The PDK used here is IHP SG13G2 with a modified .lib file: the timing, capacitance and power values were changed, while the .lef, .gds and wire RC files are unchanged. All results below are for the modified .lib, and differ from what the original PDK gives.

**config.mk**
```make
export PLATFORM = ihp-sg13g2
export DESIGN_NAME = ddr2_init_engine
export DESIGN_NICKNAME = d
export VERILOG_FILES = /design/src/rtl/ddr2_pkg.sv /design/src/rtl/ddr2_wait_timer.sv /design/src/rtl/ddr2_init_engine.sv
export SDC_FILE = /design/constraint.sdc
export NUM_CORES = 1
export LEC_CHECK = 0
export ABC_AREA = 1
export BUFFER_PORTS_ARGS = -buffer_cell sg13g2_buf_2
export CAP_MARGIN = 20
export CORE_MARGIN = 20
export CORE_UTILIZATION = 60
export DETAILED_ROUTE_END_ITERATION = 6
export LIB_FILES = /design/modified/sg13g2_stdcell_typ_1p20V_25C.lib
export PLACE_DENSITY = 0.83
export SETUP_SLACK_MARGIN = 0.05
export SYNTH_ARGS = -nofsm -noshare
export SYNTH_HDL_FRONTEND = slang
export SYNTH_SLANG_ARGS = --single-unit
```
**constraint.sdc**
```tcl
create_clock -name clk -period 4.6 [get_ports clk]
set_clock_uncertainty 0.15 [all_clocks]
set_input_delay 0.69 -clock clk [delete_from_list [all_inputs] [get_ports clk]]
set_output_delay 0.69 -clock clk [all_outputs]
set_load 0.02 [all_outputs]
```
**src/rtl/ddr2_pkg.sv**
```systemverilog
// Shared types and constants for the DDR2 power-up initialisation sequencer.
package ddr2_pkg;

  typedef enum logic [4:0] {
    ST_IDLE,
    ST_CKE_LOW,
    ST_NOP_WAIT,
    ST_PRE1,
    ST_EMR2,
    ST_EMR3,
    ST_EMR1,
    ST_MR_DLLRST,
    ST_PRE2,
    ST_REF1,
    ST_REF2,
    ST_MR,
    ST_OCD_DEF,
    ST_OCD_EXIT,
    ST_WAIT,
    ST_DLL_WAIT,
    ST_DONE
  } state_t;

  typedef enum logic [1:0] {
    WAIT_RP,
    WAIT_MRD,
    WAIT_RFC
  } wait_kind_t;

  // {csbar, rasbar, casbar, webar}
  typedef logic [3:0] cmd_t;

  localparam cmd_t CMD_DESEL = 4'b1111;
  localparam cmd_t CMD_NOP   = 4'b0111;
  localparam cmd_t CMD_PRE   = 4'b0010;
  localparam cmd_t CMD_REF   = 4'b0001;
  localparam cmd_t CMD_MRS   = 4'b0000;

  localparam logic [12:0] A8_DLL_RST   = 13'h0100;
  localparam logic [12:0] A9_7_OCD_DEF = 13'h0380;
  localparam logic [12:0] A10_PRE_ALL  = 13'h0400;

  // Command that follows the wait after command s; ST_DLL_WAIT marks the end of the list.
  function automatic state_t next_cmd_of(state_t s);
    case (s)
      ST_PRE1:      return ST_EMR2;
      ST_EMR2:      return ST_EMR3;
      ST_EMR3:      return ST_EMR1;
      ST_EMR1:      return ST_MR_DLLRST;
      ST_MR_DLLRST: return ST_PRE2;
      ST_PRE2:      return ST_REF1;
      ST_REF1:      return ST_REF2;
      ST_REF2:      return ST_MR;
      ST_MR:        return ST_OCD_DEF;
      ST_OCD_DEF:   return ST_OCD_EXIT;
      default:      return ST_DLL_WAIT;
    endcase
  endfunction

  function automatic wait_kind_t wait_kind_of(state_t s);
    case (s)
      ST_PRE1, ST_PRE2: return WAIT_RP;
      ST_REF1, ST_REF2: return WAIT_RFC;
      default:          return WAIT_MRD;
    endcase
  endfunction

endpackage

```
**src/rtl/ddr2_wait_timer.sv**
```systemverilog
// 16-bit loadable down-counter that saturates at zero; done flags a zero count.
module ddr2_wait_timer (
  input  logic        clk,
  input  logic        reset,
  input  logic        load,
  input  logic [15:0] load_val,
  output logic        done
);

  logic [15:0] count;

  always_ff @(posedge clk or posedge reset) begin
    if (reset) begin
      count <= '0;
    end else if (load) begin
      count <= load_val;
    end else if (count != 16'd0) begin
      count <= count - 16'd1;
    end
  end

  assign done = (count == 16'd0);

endmodule

```
**src/rtl/ddr2_init_engine.sv**
```systemverilog
// DDR2 power-up init sequencer: drives the JEDEC init command list, then raises ready.
//   state        | meaning
//   IDLE         | reset outputs, waiting for init
//   CKE_LOW      | DESELECT with cke low for T_CKE_LOW cycles
//   NOP_WAIT     | NOP with cke high for T_NOP cycles
//   PRE1..OCD_EXIT | one-cycle command from the init list
//   WAIT         | NOPs for tRP/tMRD/tRFC, then next_cmd
//   DLL_WAIT     | NOP until the DLL counter reaches zero
//   DONE         | ready=1, NOP, held until reset
module ddr2_init_engine
  import ddr2_pkg::*;
#(
  parameter int unsigned  T_CKE_LOW = 200,
  parameter int unsigned  T_NOP     = 80,
  parameter int unsigned  T_RP      = 3,
  parameter int unsigned  T_MRD     = 2,
  parameter int unsigned  T_RFC     = 26,
  parameter int unsigned  T_DLL     = 200,
  parameter logic [12:0]  MR_VAL    = 13'h0642,
  parameter logic [12:0]  EMR1_VAL  = 13'h0004
) (
  input  logic        clk,
  input  logic        reset,
  input  logic        init,
  output logic        ready,
  output logic        csbar,
  output logic        rasbar,
  output logic        casbar,
  output logic        webar,
  output logic [1:0]  ba,
  output logic [12:0] a,
  output logic [1:0]  dm,
  output logic        odt,
  output logic        cke
);

  state_t      state, state_nxt, next_cmd;
  logic        tmr_load, tmr_done, dll_load, dll_done;
  logic [15:0] tmr_val;
  cmd_t        cmd_nxt;
  logic [1:0]  ba_nxt;
  logic [12:0] a_nxt;

  function automatic logic [15:0] wait_len(state_t s);
    case (wait_kind_of(s))
      WAIT_RP:  return 16'(T_RP - 1);
      WAIT_RFC: return 16'(T_RFC - 1);
      default:  return 16'(T_MRD - 1);
    endcase
  endfunction

  // Timers are loaded with T-1 on the edge entering a timed state, so that state lasts T cycles.
  always_comb begin
    state_nxt = state;
    tmr_load  = 1'b0;
    tmr_val   = '0;
    dll_load  = 1'b0;
    case (state)
      ST_IDLE: begin
        if (init) begin
          state_nxt = ST_CKE_LOW;
          tmr_load  = 1'b1;
          tmr_val   = 16'(T_CKE_LOW - 1);
        end
      end
      ST_CKE_LOW: begin
        if (tmr_done) begin
          state_nxt = ST_NOP_WAIT;
          tmr_load  = 1'b1;
          tmr_val   = 16'(T_NOP - 1);
        end
      end
      ST_NOP_WAIT: begin
        if (tmr_done) state_nxt = ST_PRE1;
      end
      ST_WAIT: begin
        if (tmr_done) begin
          if (next_cmd == ST_DLL_WAIT) begin
            state_nxt = dll_done ? ST_DONE : ST_DLL_WAIT;
          end else begin
            state_nxt = next_cmd;
          end
          // DLL count covers the MR_DLLRST cycle itself, hence T_DLL-1.
          dll_load = (next_cmd == ST_MR_DLLRST);
        end
      end
      ST_DLL_WAIT: begin
        if (dll_done) state_nxt = ST_DONE;
      end
      ST_DONE: begin
        state_nxt = ST_DONE;
      end
      default: begin
        state_nxt = ST_WAIT;
        tmr_load  = 1'b1;
        tmr_val   = wait_len(state);
      end
    endcase
  end

  always_comb begin
    cmd_nxt = CMD_NOP;
    ba_nxt  = 2'd0;
    a_nxt   = 13'd0;
    case (state_nxt)
      ST_IDLE, ST_CKE_LOW: cmd_nxt = CMD_DESEL;
      ST_PRE1, ST_PRE2: begin
        cmd_nxt = CMD_PRE;
        a_nxt   = A10_PRE_ALL;
      end
      ST_REF1, ST_REF2: cmd_nxt = CMD_REF;
      ST_EMR2: begin
        cmd_nxt = CMD_MRS;
        ba_nxt  = 2'd2;
      end
      ST_EMR3: begin
        cmd_nxt = CMD_MRS;
        ba_nxt  = 2'd3;
      end
      ST_EMR1, ST_OCD_EXIT: begin
        cmd_nxt = CMD_MRS;
        ba_nxt  = 2'd1;
        a_nxt   = EMR1_VAL;
      end
      ST_OCD_DEF: begin
        cmd_nxt = CMD_MRS;
        ba_nxt  = 2'd1;
        a_nxt   = EMR1_VAL | A9_7_OCD_DEF;
      end
      ST_MR_DLLRST: begin
        cmd_nxt = CMD_MRS;
        a_nxt   = MR_VAL | A8_DLL_RST;
      end
      ST_MR: begin
        cmd_nxt = CMD_MRS;
        a_nxt   = MR_VAL;
      end
      default: cmd_nxt = CMD_NOP;
    endcase
  end

  always_ff @(posedge clk or posedge reset) begin
    if (reset) begin
      state    <= ST_IDLE;
      next_cmd <= ST_PRE1;
      ready    <= 1'b0;
      cke      <= 1'b0;
      {csbar, rasbar, casbar, webar} <= CMD_DESEL;
      ba       <= 2'd0;
      a        <= 13'd0;
      dm       <= 2'd0;
      odt      <= 1'b0;
    end else begin
      state <= state_nxt;
      if (state != ST_WAIT && state_nxt == ST_WAIT) next_cmd <= next_cmd_of(state);
      ready <= (state_nxt == ST_DONE);
      cke   <= !(state_nxt inside {ST_IDLE, ST_CKE_LOW});
      {csbar, rasbar, casbar, webar} <= cmd_nxt;
      ba    <= ba_nxt;
      a     <= a_nxt;
      dm    <= 2'd0;
      odt   <= 1'b0;
    end
  end

  ddr2_wait_timer u_seq_timer (
    .clk      (clk),
    .reset    (reset),
    .load     (tmr_load),
    .load_val (tmr_val),
    .done     (tmr_done)
  );

  ddr2_wait_timer u_dll_timer (
    .clk      (clk),
    .reset    (reset),
    .load     (dll_load),
    .load_val (16'(T_DLL - 1)),
    .done     (dll_done)
  );

endmodule
```
**ihp-sg13g2_excerpts/config.mk**
```make
# Excerpt of ihp-sg13g2/config.mk
# A value set with ?= is a default, which the design's own settings replace.
export DONT_USE_CELLS += \
sg13g2_lgcp_1 \
sg13g2_sighold \
sg13g2_slgcp_1 \
sg13g2_dfrbp_2
export CORE_MARGIN ?= 17.5
export PLACE_DENSITY ?= 0.65
export MIN_ROUTING_LAYER    ?= Metal2
export MAX_ROUTING_LAYER    ?= Metal5
```
**ihp-sg13g2_excerpts/tech.lef**
```lef
# Excerpt of ihp-sg13g2/lef/sg13g2_tech.lef
LAYER Metal1
  TYPE ROUTING ;
  DIRECTION HORIZONTAL ;
  PITCH 0.42 ;
  WIDTH 0.16 ;
END Metal1
LAYER Metal2
  TYPE ROUTING ;
  DIRECTION VERTICAL ;
  PITCH 0.48 ;
  WIDTH 0.20 ;
END Metal2
LAYER Metal3
  TYPE ROUTING ;
  DIRECTION HORIZONTAL ;
  PITCH 0.42 ;
  WIDTH 0.20 ;
END Metal3
LAYER Metal4
  TYPE ROUTING ;
  DIRECTION VERTICAL ;
  PITCH 0.48 ;
  WIDTH 0.20 ;
END Metal4
LAYER Metal5
  TYPE ROUTING ;
  DIRECTION HORIZONTAL ;
  PITCH 0.42 ;
  WIDTH 0.20 ;
END Metal5
# Excerpt of ihp-sg13g2/lef/sg13g2_stdcell.lef
SITE CoreSite
  CLASS CORE ;
  SIZE 0.48 BY 3.78 ;
END CoreSite
```
**ihp-sg13g2_excerpts/setRC.tcl**
```tcl
# Excerpt of ihp-sg13g2/setRC.tcl
# Resistance in kohm and capacitance in pF, per um of wire. Final timing uses extracted values instead.
set_layer_rc -layer Metal2 -resistance 2.53519E-03 -capacitance 1.69121E-04
set_layer_rc -layer Metal3 -resistance 1.54329E-03 -capacitance 1.82832E-04
set_layer_rc -layer Metal4 -resistance 6.31424E-04 -capacitance 1.66454E-04
set_layer_rc -layer Metal5 -resistance 6.84051E-04 -capacitance 8.57431E-05
set_wire_rc -signal -resistance 2.07259E-03 -capacitance 1.73072E-04
set_wire_rc -clock -resistance 2.48603E-03 -capacitance 1.44812E-04
```
**ihp-sg13g2_excerpts/modified/cells.lib**
```liberty
/* modified .lib (not the original values) */
/* An excerpt, not the whole library; the values are the modified ones that the flow read. Cells:
   for some kinds of gate, the type with the most total area after synthesis (run 1). It also covers
   part of the worst setup path after synthesis (run 1). Some of that path's arcs have their delay
   table, with only the index points near the path's slews and loads. Further tables are examples,
   with their first few index points only. Everything else is left out. */
/* /design/modified/sg13g2_stdcell_typ_1p20V_25C.lib (modified) */
library (sg13g2_stdcell_typ_1p20V_25C) {
  delay_model : table_lookup;
  capacitive_load_unit (1,pf);
  leakage_power_unit : "1pW";
  time_unit : "1ns";
  voltage_unit : "1V";
  nom_voltage : 1.2;
  power_lut_template (POWER_7x7ds1) {
    variable_1 : input_transition_time;
    variable_2 : total_output_net_capacitance;
  }
  lu_table_template (TIMING_DELAY_7x7ds1) {
    variable_1 : input_net_transition;
    variable_2 : total_output_net_capacitance;
  }
  power_lut_template (passive_POWER_7x1ds1) {
    variable_1 : input_transition_time;
  }
  cell (sg13g2_a21oi_1) {
    area : 9.072;
    cell_leakage_power : 114.477;
    pin (Y) {
      direction : "output";
      function : "!((A1*A2)+B1)";
    }
    pin (A1) {
      direction : "input";
      capacitance : 0.00316462;
    }
    pin (A2) {
      direction : "input";
      capacitance : 0.00320196;
    }
    pin (B1) {
      direction : "input";
      capacitance : 0.0030222;
    }
  }
  cell (sg13g2_a21oi_2) {
    area : 14.5152;
    pin (Y) {
      direction : "output";
      function : "!((A1*A2)+B1)";
      timing () {
        related_pin : "A1";
        timing_sense : negative_unate;
        timing_type : combinational;
        cell_rise (TIMING_DELAY_7x7ds1) {
          index_1 ("0.0186, 0.0966, 0.174");
          index_2 ("0.001, 0.0468");
          values ( \
            "0.035432, 0.148172", \
            "0.0558573, 0.175041", \
            "0.0665989, 0.197557" \
          );
        }
      }
    }
    pin (A1) {
      direction : "input";
      capacitance : 0.00610369;
    }
    pin (A2) {
      direction : "input";
      capacitance : 0.00638429;
    }
    pin (B1) {
      direction : "input";
      capacitance : 0.00592212;
    }
  }
  cell (sg13g2_and3_1) {
    area : 12.7008;
    cell_leakage_power : 139.329;
    pin (X) {
      direction : "output";
      function : "(A*B*C)";
      timing () {
        related_pin : "A";
        timing_sense : positive_unate;
        timing_type : combinational;
        cell_rise (TIMING_DELAY_7x7ds1) {
          index_1 ("0.0186, 0.0966");
          index_2 ("0.001, 0.0234");
          values ( \
            "0.0755163, 0.139027", \
            "0.102228, 0.166167" \
          );
        }
      }
    }
    pin (A) {
      direction : "input";
      capacitance : 0.00251036;
    }
    pin (B) {
      direction : "input";
      capacitance : 0.00248927;
    }
    pin (C) {
      direction : "input";
      capacitance : 0.00249726;
    }
  }
  cell (sg13g2_buf_1) {
    area : 7.2576;
    cell_leakage_power : 194.158;
    pin (X) {
      direction : "output";
      function : "A";
    }
    pin (A) {
      direction : "input";
      capacitance : 0.00255763;
    }
  }
  cell (sg13g2_buf_4) {
    area : 14.5152;
    pin (X) {
      direction : "output";
      function : "A";
      timing () {
        related_pin : "A";
        timing_sense : positive_unate;
        timing_type : combinational;
        cell_fall (TIMING_DELAY_7x7ds1) {
          index_1 ("0.0186, 0.0966");
          index_2 ("0.001, 0.0936");
          values ( \
            "0.0655668, 0.132978", \
            "0.104837, 0.173308" \
          );
        }
      }
    }
    pin (A) {
      direction : "input";
      capacitance : 0.00418343;
    }
  }
  cell (sg13g2_dfrbpq_1) {
    area : 48.9888;
    cell_leakage_power : 913.824;
    pin (Q) {
      direction : "output";
      function : "IQ";
      timing () {
        related_pin : "CLK";
        timing_sense : non_unate;
        timing_type : rising_edge;
        cell_fall (TIMING_DELAY_7x7ds1) {
          index_1 ("0.0186, 0.0966, 0.174");
          index_2 ("0.001, 0.0234");
          values ( \
            "0.158914, 0.215392", \
            "0.197651, 0.254259", \
            "0.223692, 0.28027" \
          );
        }
      }
    }
    pin (CLK) {
      direction : "input";
      capacitance : 0.00379446;
      internal_power () {
        rise_power (passive_POWER_7x1ds1) {
          index_1 ("0.0186, 0.0966");
          values ( \
            "0.00695948, 0.00671611" \
          );
        }
      }
    }
    pin (D) {
      direction : "input";
      capacitance : 0.00194488;
    }
    pin (RESET_B) {
      direction : "input";
      capacitance : 0.00696872;
    }
    ff (IQ,IQN) {
      clear : "RESET_B'";
      clocked_on : "CLK";
      next_state : "D";
    }
  }
  cell (sg13g2_inv_1) {
    area : 5.4432;
    cell_leakage_power : 59.223;
    pin (Y) {
      direction : "output";
      function : "!(A)";
      timing () {
        related_pin : "A";
        timing_sense : negative_unate;
        timing_type : combinational;
        cell_rise (TIMING_DELAY_7x7ds1) {
          index_1 ("0.0186, 0.0966");
          index_2 ("0.001, 0.0234, 0.039");
          values ( \
            "0.0195365, 0.0806521, 0.12173", \
            "0.0378417, 0.12101, 0.163725" \
          );
        }
      }
      internal_power () {
        related_pin : "A";
        rise_power (POWER_7x7ds1) {
          index_1 ("0.0186, 0.0966");
          index_2 ("0.001, 0.0234");
          values ( \
            "0.00165502, 0.00212826", \
            "0.00165453, 0.00186483" \
          );
        }
      }
    }
    pin (A) {
      direction : "input";
      capacitance : 0.00378503;
    }
  }
  cell (sg13g2_nand2_1) {
    area : 7.2576;
    cell_leakage_power : 79.6207;
    pin (Y) {
      direction : "output";
      function : "!(A*B)";
      timing () {
        related_pin : "A";
        timing_sense : negative_unate;
        timing_type : combinational;
        cell_fall (TIMING_DELAY_7x7ds1) {
          index_1 ("0.0186, 0.0966");
          index_2 ("0.001, 0.0234");
          values ( \
            "0.0244209, 0.100555", \
            "0.0428743, 0.134135" \
          );
        }
      }
    }
    pin (A) {
      direction : "input";
      capacitance : 0.0032611;
    }
    pin (B) {
      direction : "input";
      capacitance : 0.00336528;
    }
  }
  cell (sg13g2_nor2_1) {
    area : 7.2576;
    cell_leakage_power : 131.848;
    pin (Y) {
      direction : "output";
      function : "!(A+B)";
      internal_power () {
        related_pin : "B";
        rise_power (POWER_7x7ds1) {
          index_1 ("0.0186, 0.0966");
          index_2 ("0.001, 0.0234, 0.039");
          values ( \
            "0.00191086, 0.00226826, 0.00227041", \
            "0.0018395, 0.00205158, 0.00208197" \
          );
        }
      }
    }
    pin (A) {
      direction : "input";
      capacitance : 0.00425695;
    }
    pin (B) {
      direction : "input";
      capacitance : 0.00408668;
    }
  }
  cell (sg13g2_nor3_2) {
    area : 16.3296;
    pin (Y) {
      direction : "output";
      function : "!(A+B+C)";
      timing () {
        related_pin : "C";
        timing_sense : negative_unate;
        timing_type : combinational;
        cell_rise (TIMING_DELAY_7x7ds1) {
          index_1 ("0.0966, 0.174, 0.3294");
          index_2 ("0.001, 0.0468");
          values ( \
            "0.0493645, 0.200816", \
            "0.0594917, 0.222548", \
            "0.0734055, 0.264694" \
          );
        }
      }
    }
    pin (A) {
      direction : "input";
      capacitance : 0.00806357;
    }
    pin (B) {
      direction : "input";
      capacitance : 0.00805252;
    }
    pin (C) {
      direction : "input";
      capacitance : 0.00780059;
    }
  }
  cell (sg13g2_o21ai_1) {
    area : 9.072;
    cell_leakage_power : 183.628;
    pin (Y) {
      direction : "output";
      function : "!((A1+A2)*B1)";
      timing () {
        related_pin : "A1";
        timing_sense : negative_unate;
        timing_type : combinational;
        cell_rise (TIMING_DELAY_7x7ds1) {
          index_1 ("0.0186, 0.0966, 0.174");
          index_2 ("0.001, 0.0234, 0.039");
          values ( \
            "0.0528048, 0.176665, 0.261477", \
            "0.0753252, 0.202265, 0.287301", \
            "0.0899684, 0.224174, 0.309521" \
          );
        }
      }
    }
    pin (A1) {
      direction : "input";
      capacitance : 0.00387728;
    }
    pin (A2) {
      direction : "input";
      capacitance : 0.00384169;
    }
    pin (B1) {
      direction : "input";
      capacitance : 0.00369107;
    }
  }
  cell (sg13g2_tielo) {
    area : 7.2576;
    cell_leakage_power : 96.0277;
    pin (L_LO) {
      direction : "output";
      function : "0";
    }
  }
  cell (sg13g2_xnor2_1) {
    area : 14.5152;
    cell_leakage_power : 208.401;
    pin (Y) {
      direction : "output";
      function : "!(A^B)";
      timing () {
        related_pin : "A";
        timing_sense : non_unate;
        timing_type : combinational;
        cell_rise (TIMING_DELAY_7x7ds1) {
          index_1 ("0.0186, 0.0966");
          index_2 ("0.001, 0.0234");
          values ( \
            "0.0669072, 0.22929", \
            "0.100783, 0.268857" \
          );
        }
      }
    }
    pin (A) {
      direction : "input";
      capacitance : 0.00770185;
    }
    pin (B) {
      direction : "input";
      capacitance : 0.00697098;
    }
  }
}
```
The following results are with the modified .lib, not the original.
---- Cells and area after synthesis (run 1), for the excerpt's cell types ----
cells by type
  library cell      count  area (µm²)
  dfrbpq_1          54     2645.4
  nor2_1            52     377.4
  inv_1             61     332.0
  nand2_1           42     304.8
  a21oi_1           21     190.5
  o21ai_1           15     136.1
  nor3_2            5      81.6
  buf_1             10     72.6
  buf_4             3      43.5
  xnor2_1           3      43.5
  a21oi_2           1      14.5
  and3_1            1      12.7
  tielo             1      7.3
  other types (18)  89     908.9
  all cells         358    5170.9

---- Worst setup path after synthesis (run 1), arc by arc ----
No wires, ideal clock.
start of the path
  kind .................................... register to register
  launch clock arrival .................... 0.0000 ns
arcs
  library cell  timing arc  edge in and out  input slew (ns)  fanout  load (pF)  cell delay (ns)  arrival at the output (ns)
  dfrbpq_1      CLK->Q      rise->fall       0.0000           2       0.0119     0.1772           0.1772
  nor2_2        A->Y        fall->rise       0.0471           5       0.0207     0.0774           0.2546
  nand3_1       A->Y        rise->fall       0.0743           3       0.0141     0.1185           0.3731
  nor3_2        C->Y        fall->rise       0.1154           2       0.0103     0.0831           0.4562
  nand3_1       A->Y        rise->fall       0.0803           6       0.0264     0.1839           0.6401
  nor3_2        C->Y        fall->rise       0.1911           2       0.0075     0.0846           0.7247
  nand3_1       A->Y        rise->fall       0.0765           1       0.0040     0.0666           0.7913
  buf_4         A->X        fall->fall       0.0544           9       0.0417     0.1135           0.9048
  a21oi_2       A1->Y       fall->rise       0.0492           4       0.0167     0.0830           0.9878
  nand2_2       A->Y        rise->fall       0.0816           1       0.0077     0.0501           1.0379
  nor2b_2       A->Y        fall->rise       0.0376           4       0.0189     0.0641           1.1020
  nand2_1       A->Y        rise->fall       0.0688           2       0.0102     0.0714           1.1734
  nand2_2       B->Y        fall->rise       0.0616           2       0.0121     0.0457           1.2191
  nor2_2        B->Y        rise->fall       0.0368           2       0.0067     0.0230           1.2421
  inv_1         A->Y        fall->rise       0.0212           2       0.0066     0.0356           1.2778
  nand3_1       A->Y        rise->fall       0.0334           1       0.0020     0.0443           1.3221
end of the path
  data arrival time ....................... 1.3221 ns
  required time ........................... 4.3222 ns
  setup slack ............................. 3.0001 ns

The following results are with the modified .lib, not the original.
==> impl_metrics.csv, run 1 <==
group,metric,value,unit
power_and_ir_drop,p_sw,0.000125,W
sta,timing.fmax,479,MHz
clock_network,clock_latency,250,ps
clock_network,cts_buffer_depth,2,
sta,slew_viol_final,0,
layout,insertedDiodeCount,0,
yosys,yosysMostFrequentCell,"inv_1",
yosys,ys_top_cells_by_area,"dfrbpq_1, nor2_1, inv_1",
placement,place_ws,2360,ps
global_routing,antenna_found_initial,0,
yosys,synth_top_area_share,0.512,
clock_network,cts_root_buf,"buf_4",
detailed_routing,drt_iter0_markers,119,
clock_network,hold_buffers,0,
floorplan,die_area,17600,um^2
clock_network,post_cts_resized,0,
yosys,synth_comb_area_leader,"simple AND/OR/NAND/NOR gates",
clock_network,postCtsSetupRepairBufs,0,
yosys,yosys.area_share.simple,0.291,
power_and_ir_drop,worst_ir_drop_vdd,1.07,mV
global_routing,gr-total-overflow,0,
clock_network,clock-sinks,54,
yosys,ys_top_cells_by_count,"inv_1, dfrbpq_1, nor2_1",
sta,worst_slack,2510,ps
floorplan,core.rowCount,23,
clock_network,clock_tree.htree_level_count,3,
yosys,ys_types,31,
clock_network,cts_made_buffers,9,
floorplan,die_h,133,um
yosys,synth_compound_area_frac,0.0880,
yosys,ys.flop_type,"dfrbpq_1",
global_routing,grt_pass1_wl,13.4,mm
setup_path,arrival,2060,ps
global_routing,grt_max_degree,9,
setup_path,cp-end-kind,"flop",
sta,finalHoldViolCount,0,
placement,place_inst,381,
setup_path,path_max_fanout,8,
floorplan,ios,27,
sta,drv_fanout,0,
placement,place_hpwl,6.29,mm
hold_path,hold_class,"reg2reg",
floorplan,core,8050,um^2
power_and_ir_drop,power_frac_seq,0.669,
power_and_ir_drop,combPwrFrac,0.022,
yosys,synth.cell_area,5170,um^2
sta,relSlewSlack,0.873,
yosys,ys_seq_area_frac,0.512,
layout,finalNonFillerCells,392,
power_and_ir_drop,clockPowerShare,0.309,
power_and_ir_drop,intPower,0.000453,W
placement,io_buffer_count,17,
clock_network,clk_pin_slew,60,ps
power_and_ir_drop,leakage,294,nW
yosys,muxShareOfSynthArea,0,
yosys,synthCells,358,
detailed_routing,drt_drc_violations_left,0,
job,drv_cap,0,
yosys,synth_seq_cells,54,
power_and_ir_drop,swShare,0.216,
sta,setup_tns,0,ps
layout,nets,395,
sta,rsz0062_at_grt,"false",
yosys,avgSynthCellArea,14.4,um^2
sta,period_minus_slack,2090,ps
floorplan,initial_core_util,0.642,
yosys,yosysWarnings,1,
floorplan,chipWidth,133,um
layout,fin_util,0.681,
yosys,synthXorXnorAreaFrac,0.0140,
setup_path,crit_path_start_kind,"flop",
setup_path,path_class,"reg2reg",
sta,worst_slew_pin_slew,318,ps
floorplan,tap_cells,0,
clock_network,cts_tree,"done",
global_routing,grt_use_total,0.0652,
detailed_routing,viasPerCell,5.90,
detailed_routing,post_drt_wl_per_cell,20.5,um
sta,setup_viol,0,
detailed_routing,drt-total-wl,8.04,mm
placement,place.gp.congestion,0.491,
power_and_ir_drop,p_per_area,105,nW/um^2
yosys,yosysTopAreaCell,"dfrbpq_1",
sta,fin_crit_sh,0.454,
detailed_routing,ant_nets,0,
setup_path,critPathRequiredTime,4570,ps
layout,drive_above_1_share,0.133,
outcome,status,"finished, final reports clean",
layout,fillerInstances,411,
global_routing,grt_pass1_vias,2404,
layout,syn_to_final_growth,6.07,%
detailed_routing,vias,2314,
detailed_routing,drt-pass1-iter-count,4,
[cells by family (layout without fill, tap and decap cells)]
family / count (synthesis) / after routing
and+or+nand+nor: 173 / 173
buffers and inverters: 79 / 105
DFF: 54 / 54
AOI/OAI and AO/OA: 46 / 46
xor gates and xnor gates: 5 / 5
other: 1 / 9
[state kept, by name, indices dropped and copies added (netlist names)]
name / count
rasbar: 1
next_cmd: 4
u_dll_timer.count: 16
u_seq_timer.count: 16
casbar: 1
a: 6
csbar: 1
state: 4
webar: 1
ba: 2
cke: 1
ready: 1
[cell type report]
class	count	area, um^2	area share
Clock buffer	9	131	0.0238
Clock inverter	2	10.9	0.00198
Inverter	64	354	0.0645
Multi-Input combinational cell	224	2030	0.370
Sequential cell	54	2650	0.482
Tie cell	9	65.3	0.0119
Timing Repair Buffer	30	249	0.0453
[through the flow]
stage	total power [W]	hold WS, ps	area (um^2)
finish	0.000578	157	5480
CTS	0.000584	163	5480
detailed placement	0.000406	143	5340
global route	0.000598	177	5480
global placement	0.000406	132	5340
floorplan	0.000404	122	5230
[cells in the final DEF (no fill, tap or decap)]
cell type,n
a21o_1,1
a21oi_1,21
a21oi_2,1
a221oi_1,4
a22oi_1,4
and2_1,1
and3_1,1
buf_1,13
buf_2,17
buf_4,9
dfrbpq_1,54
inv_1,63
inv_2,3
nand2_1,42
nand2_2,6
nand2b_1,6
nand3_1,25
nand3b_1,2
nand4_1,3
nor2_1,52
nor2_2,6
nor2b_1,7
nor2b_2,4
nor3_1,11
nor3_2,5
nor4_1,1
nor4_2,1
o21ai_1,15
tielo,9
xnor2_1,3
xor2_1,2
[power by group through the flow]
stage / registers (W) / clock network (W) / logic, W
3_3_place_gp: 0.000393 / 0 / 0.0000121
2_1_floorplan: 0.000394 / 0 / 0.0000102
6_report: 0.000387 / 0.000179 / 0.0000126
4_1_cts: 0.000387 / 0.000185 / 0.0000124
5_1_grt: 0.000386 / 0.000198 / 0.0000139
3_5_place_dp: 0.000393 / 0 / 0.0000124
[worst max-delay path, stage by stage (launching register included)]
cell and delay [ps]:
dfrbpq_1 210, nor2_2 90, nand3_1 140, nor3_2 100, nand3_1 230, nor3_2 100, nand3_1 190, buf_1 190
nor2b_2 80, nor2_1 70, inv_2 40, nor2_1 50, inv_2 70, buf_1 200, a221oi_1 60
[layer usage]
| metal | wire length (um) | global-route usage |
|---|---|---|
| Metal2 | 4290 | 0.160 |
| Metal3 | 3560 | 0.107 |
| Metal4 | 175 | 0 |
| Metal5 | 9 | 0 |
[path summary, 6_finish.rpt]
check,endpoint,slack (ps),startpoint,cells past startpoint
max,u_seq_timer.count[9]$_DFFE_PP0P_,2510,u_seq_timer.count[0]$_DFFE_PP0P_,14
min,u_dll_timer.count[4]$_DFFE_PP0P_,160,u_dll_timer.count[4]$_DFFE_PP0P_,2
max reg2reg,u_seq_timer.count[9]$_DFFE_PP0P_,2510,u_seq_timer.count[0]$_DFFE_PP0P_,14
min reg2reg,u_dll_timer.count[4]$_DFFE_PP0P_,160,u_dll_timer.count[4]$_DFFE_PP0P_,2
max in group asynchronous,u_seq_timer.count[2]$_DFFE_PP0P_,2650,reset,5
min in group asynchronous,cke$_DFF_PP0_,670,reset,2
Power figures use the tool's default switching activity.
==> run 2: changes to the inputs <==
CORE_UTILIZATION = 59   (was 60)
PLACE_DENSITY = 0.82   (was 0.83)
clock period = 2 ns   (was 4.6 ns; I/O delays follow)
The following results are with the modified .lib, not the original.
==> impl_metrics.csv, run 2 (same netlist as run 1, synthesis figures left out) <==
group,metric,value,unit
outcome,status,"finished, final reports clean",
global_routing,grt_pass1_vias,2342,
power_and_ir_drop,intPower,0.00104,W
power_and_ir_drop,p_per_area,236,nW/um^2
sta,timing.fmax,536,MHz
job,drv_cap,0,
setup_path,critPathRequiredTime,1980,ps
global_routing,grt_max_degree,9,
sta,fin_crit_sh,0.933,
setup_path,crit_chain,"nor2_2 > nand4_1 > buf_1 > buf_1 > buf_1 > buf_1 > buf_1 > buf_1 > buf_1 > buf_1 > buf_1 > buf_1 > buf_1 > buf_1 > xor2_1 > nor3_1",
hold_path,holdPathStages,3,
layout,top_regs,"u_dll_timer.count: 16 flops, u_seq_timer.count: 16 flops, a: 6 flops",
sta,worst_slew_pin_slew,296,ps
detailed_routing,drt-total-wl,8.32,mm
layout,drive_above_1_share,0.145,
setup_path,max_stage_delay,210,ps
sta,setup_tns,0,ps
sta,finalHoldViolCount,0,
setup_path,crit_family,"buffers and inverters",
detailed_routing,post_drt_wl_per_cell,20.1,um
detailed_routing,ant_nets,0,
power_and_ir_drop,leakage,326,nW
layout,layout_commonest_cell,"inv_1",
power_and_ir_drop,power_frac_seq,0.663,
floorplan,initial_core_util,0.612,
detailed_routing,drt-metal2-wl,4.54,mm
placement,io_buffer_count,17,
floorplan,core,8450,um^2
setup_path,crit_path_start_kind,"flop",
hold_path,hold_class,"in2reg",
clock_network,cts_buffer_depth,2,
sta,rsz0062_at_grt,"false",
setup_path,arrival,1850,ps
setup_path,path_class,"reg2reg",
floorplan,ios,27,
clock_network,cts_made_buffers,9,
layout,nets,417,
detailed_routing,viasPerCell,5.72,
sta,drv_fanout,0,
clock_network,clock-sinks,54,
setup_path,path_buf_inv,12,
setup_path,cp-end-kind,"flop",
power_and_ir_drop,p_sw,0.000296,W
setup_path,cpMostUsedCell,"buf_1",
hold_path,holdCritStartpoint,"init",
power_and_ir_drop,combPwrFrac,0.025,
layout,syn_to_final_growth,10.1,%
global_routing,grt_use_total,0.0663,
floorplan,chipWidth,134,um
global_routing,grt_pass1_wl,13.5,mm
clock_network,cts_root_buf,"buf_4",
setup_path,cp_num_cells,16,
clock_network,clock_tree.htree_level_count,3,
detailed_routing,vias,2370,
floorplan,die_h,134,um
placement,place_area,5430,um^2
floorplan,core.rowCount,24,
global_routing,gr-total-overflow,0,
setup_path,critPathSlowestCell,"dfrbpq_1",
layout,layout_common_cells,"inv_1, dfrbpq_1, nor2_1",
sta,setup_viol,0,
sta,period_minus_slack,1870,ps
placement,place.gp.congestion,0.507,
sta,slew_viol_final,0,
placement,place_hpwl,6.44,mm
layout,insertedDiodeCount,0,
detailed_routing,drt_drc_violations_left,0,
setup_path,r2r-start,"u_seq_timer.count[0]$_DFFE_PP0P_",
floorplan,die_area,17900,um^2
clock_network,cts_tree,"done",
power_and_ir_drop,swShare,0.221,
detailed_routing,highest_layer,"Metal4",
layout,fillerInstances,416,
power_and_ir_drop,worst_ir_drop_vdd,5.90,mV
layout,fin_util,0.674,
detailed_routing,drt-pass1-iter-count,4,
layout,fin_area,5690,um^2
power_and_ir_drop,power,0.00134,W
detailed_routing,dr_wl_metal4,247,um
clock_network,clock_latency,260,ps
detailed_routing,drt_iter0_markers,79,
setup_path,reg2reg_depth,16,
detailed_routing,wl_metal3,3.53,mm
clock_network,clk_pin_slew,60,ps
setup_path,path_max_fanout,5,
power_and_ir_drop,clockPowerShare,0.312,
clock_network,hold_buffers,0,
floorplan,tap_cells,0,
global_routing,antenna_found_initial,0,
setup_path,critPathLaunch,"u_seq_timer.count[0]$_DFFE_PP0P_",
sta,relSlewSlack,0.882,
[run 2: changes by cell type in the layout (fill, tap and decap cells not counted)]
cell      change
buf_4         +1
dfrbpq_1      -1
inv_2         +1
inv_1         -1
buf_1        +16
dfrbpq_2      +1
buf_2         +3
buf_8         +2
[run 2: final timing paths]
| path | slack [ps] | to |
|---|---|---|
| max | 130 | u_seq_timer.count[5]$_DFFE_PP0P_ |
| min reg2reg | 160 | u_dll_timer.count[4]$_DFFE_PP0P_ |
| max in group asynchronous | 940 | u_seq_timer.count[13]$_DFFE_PP0P_ |
| max reg2reg | 130 | u_seq_timer.count[5]$_DFFE_PP0P_ |
| min in group asynchronous | 280 | a[9]$_DFF_PP0_ |
| min | 120 | u_seq_timer.count[7]$_DFFE_PP0P_ |
[run 2: what timing repair did]
item,CTS,global route
endpoints found under the hold margin,0,0
setup buffers,0,15
gates resized for setup,0,3
setup endpoints to repair,0,16
[run 2: layout make-up]
cell class | count | area, um^2 | share of cell area
clock buffer | 9 | 131 | 0.0229
clock inverter | 2 | 10.9 | 0.00191
inverter | 64 | 356 | 0.0625
multi-input combinational | 224 | 2030 | 0.357
sequential | 54 | 2650 | 0.465
tie | 9 | 65.3 | 0.0115
timing repair buffer | 52 | 454 | 0.0797
[run 2: metrics by stage]
step | hold slack (ps) | setup WS, ps | std cells
2_1_floorplan | 122 | 104 | 366
3_3_place_gp | 136 | 200 | 388
3_5_place_dp | 141 | 150 | 388
4_1_cts | 112 | 140 | 399
5_1_grt | 107 | 20.6 | 414
6_report | 120 | 133 | 414
[run 2: power groups by stage]
stage                     Combinational (W)  Sequential (W)  Clock (W)
after floorplan                   0.0000234        0.000906          0
after global placement            0.0000325        0.000905          0
after detailed placement          0.0000329        0.000905          0
after CTS                         0.0000331        0.000889   0.000428
after global routing              0.0000365        0.000888   0.000463
final                             0.0000334        0.000890   0.000418
[run 2: worst reg2reg max path, delay by kind of cell (launching register included)]
| family | cells | stage delay (ps) |
|---|---|---|
| buffers and inverters | 12 | 890 |
| AND/OR/NAND/NOR | 3 | 360 |
| flip-flops | 1 | 210 |
| XOR/XNOR | 1 | 130 |
[run 2: routing by layer]
metal   track usage  vias to the layer above
Metal2        0.167                     1043
Metal1            -                     1274
Metal5            0                        -
Metal3        0.106                       53
Metal4            0                        0
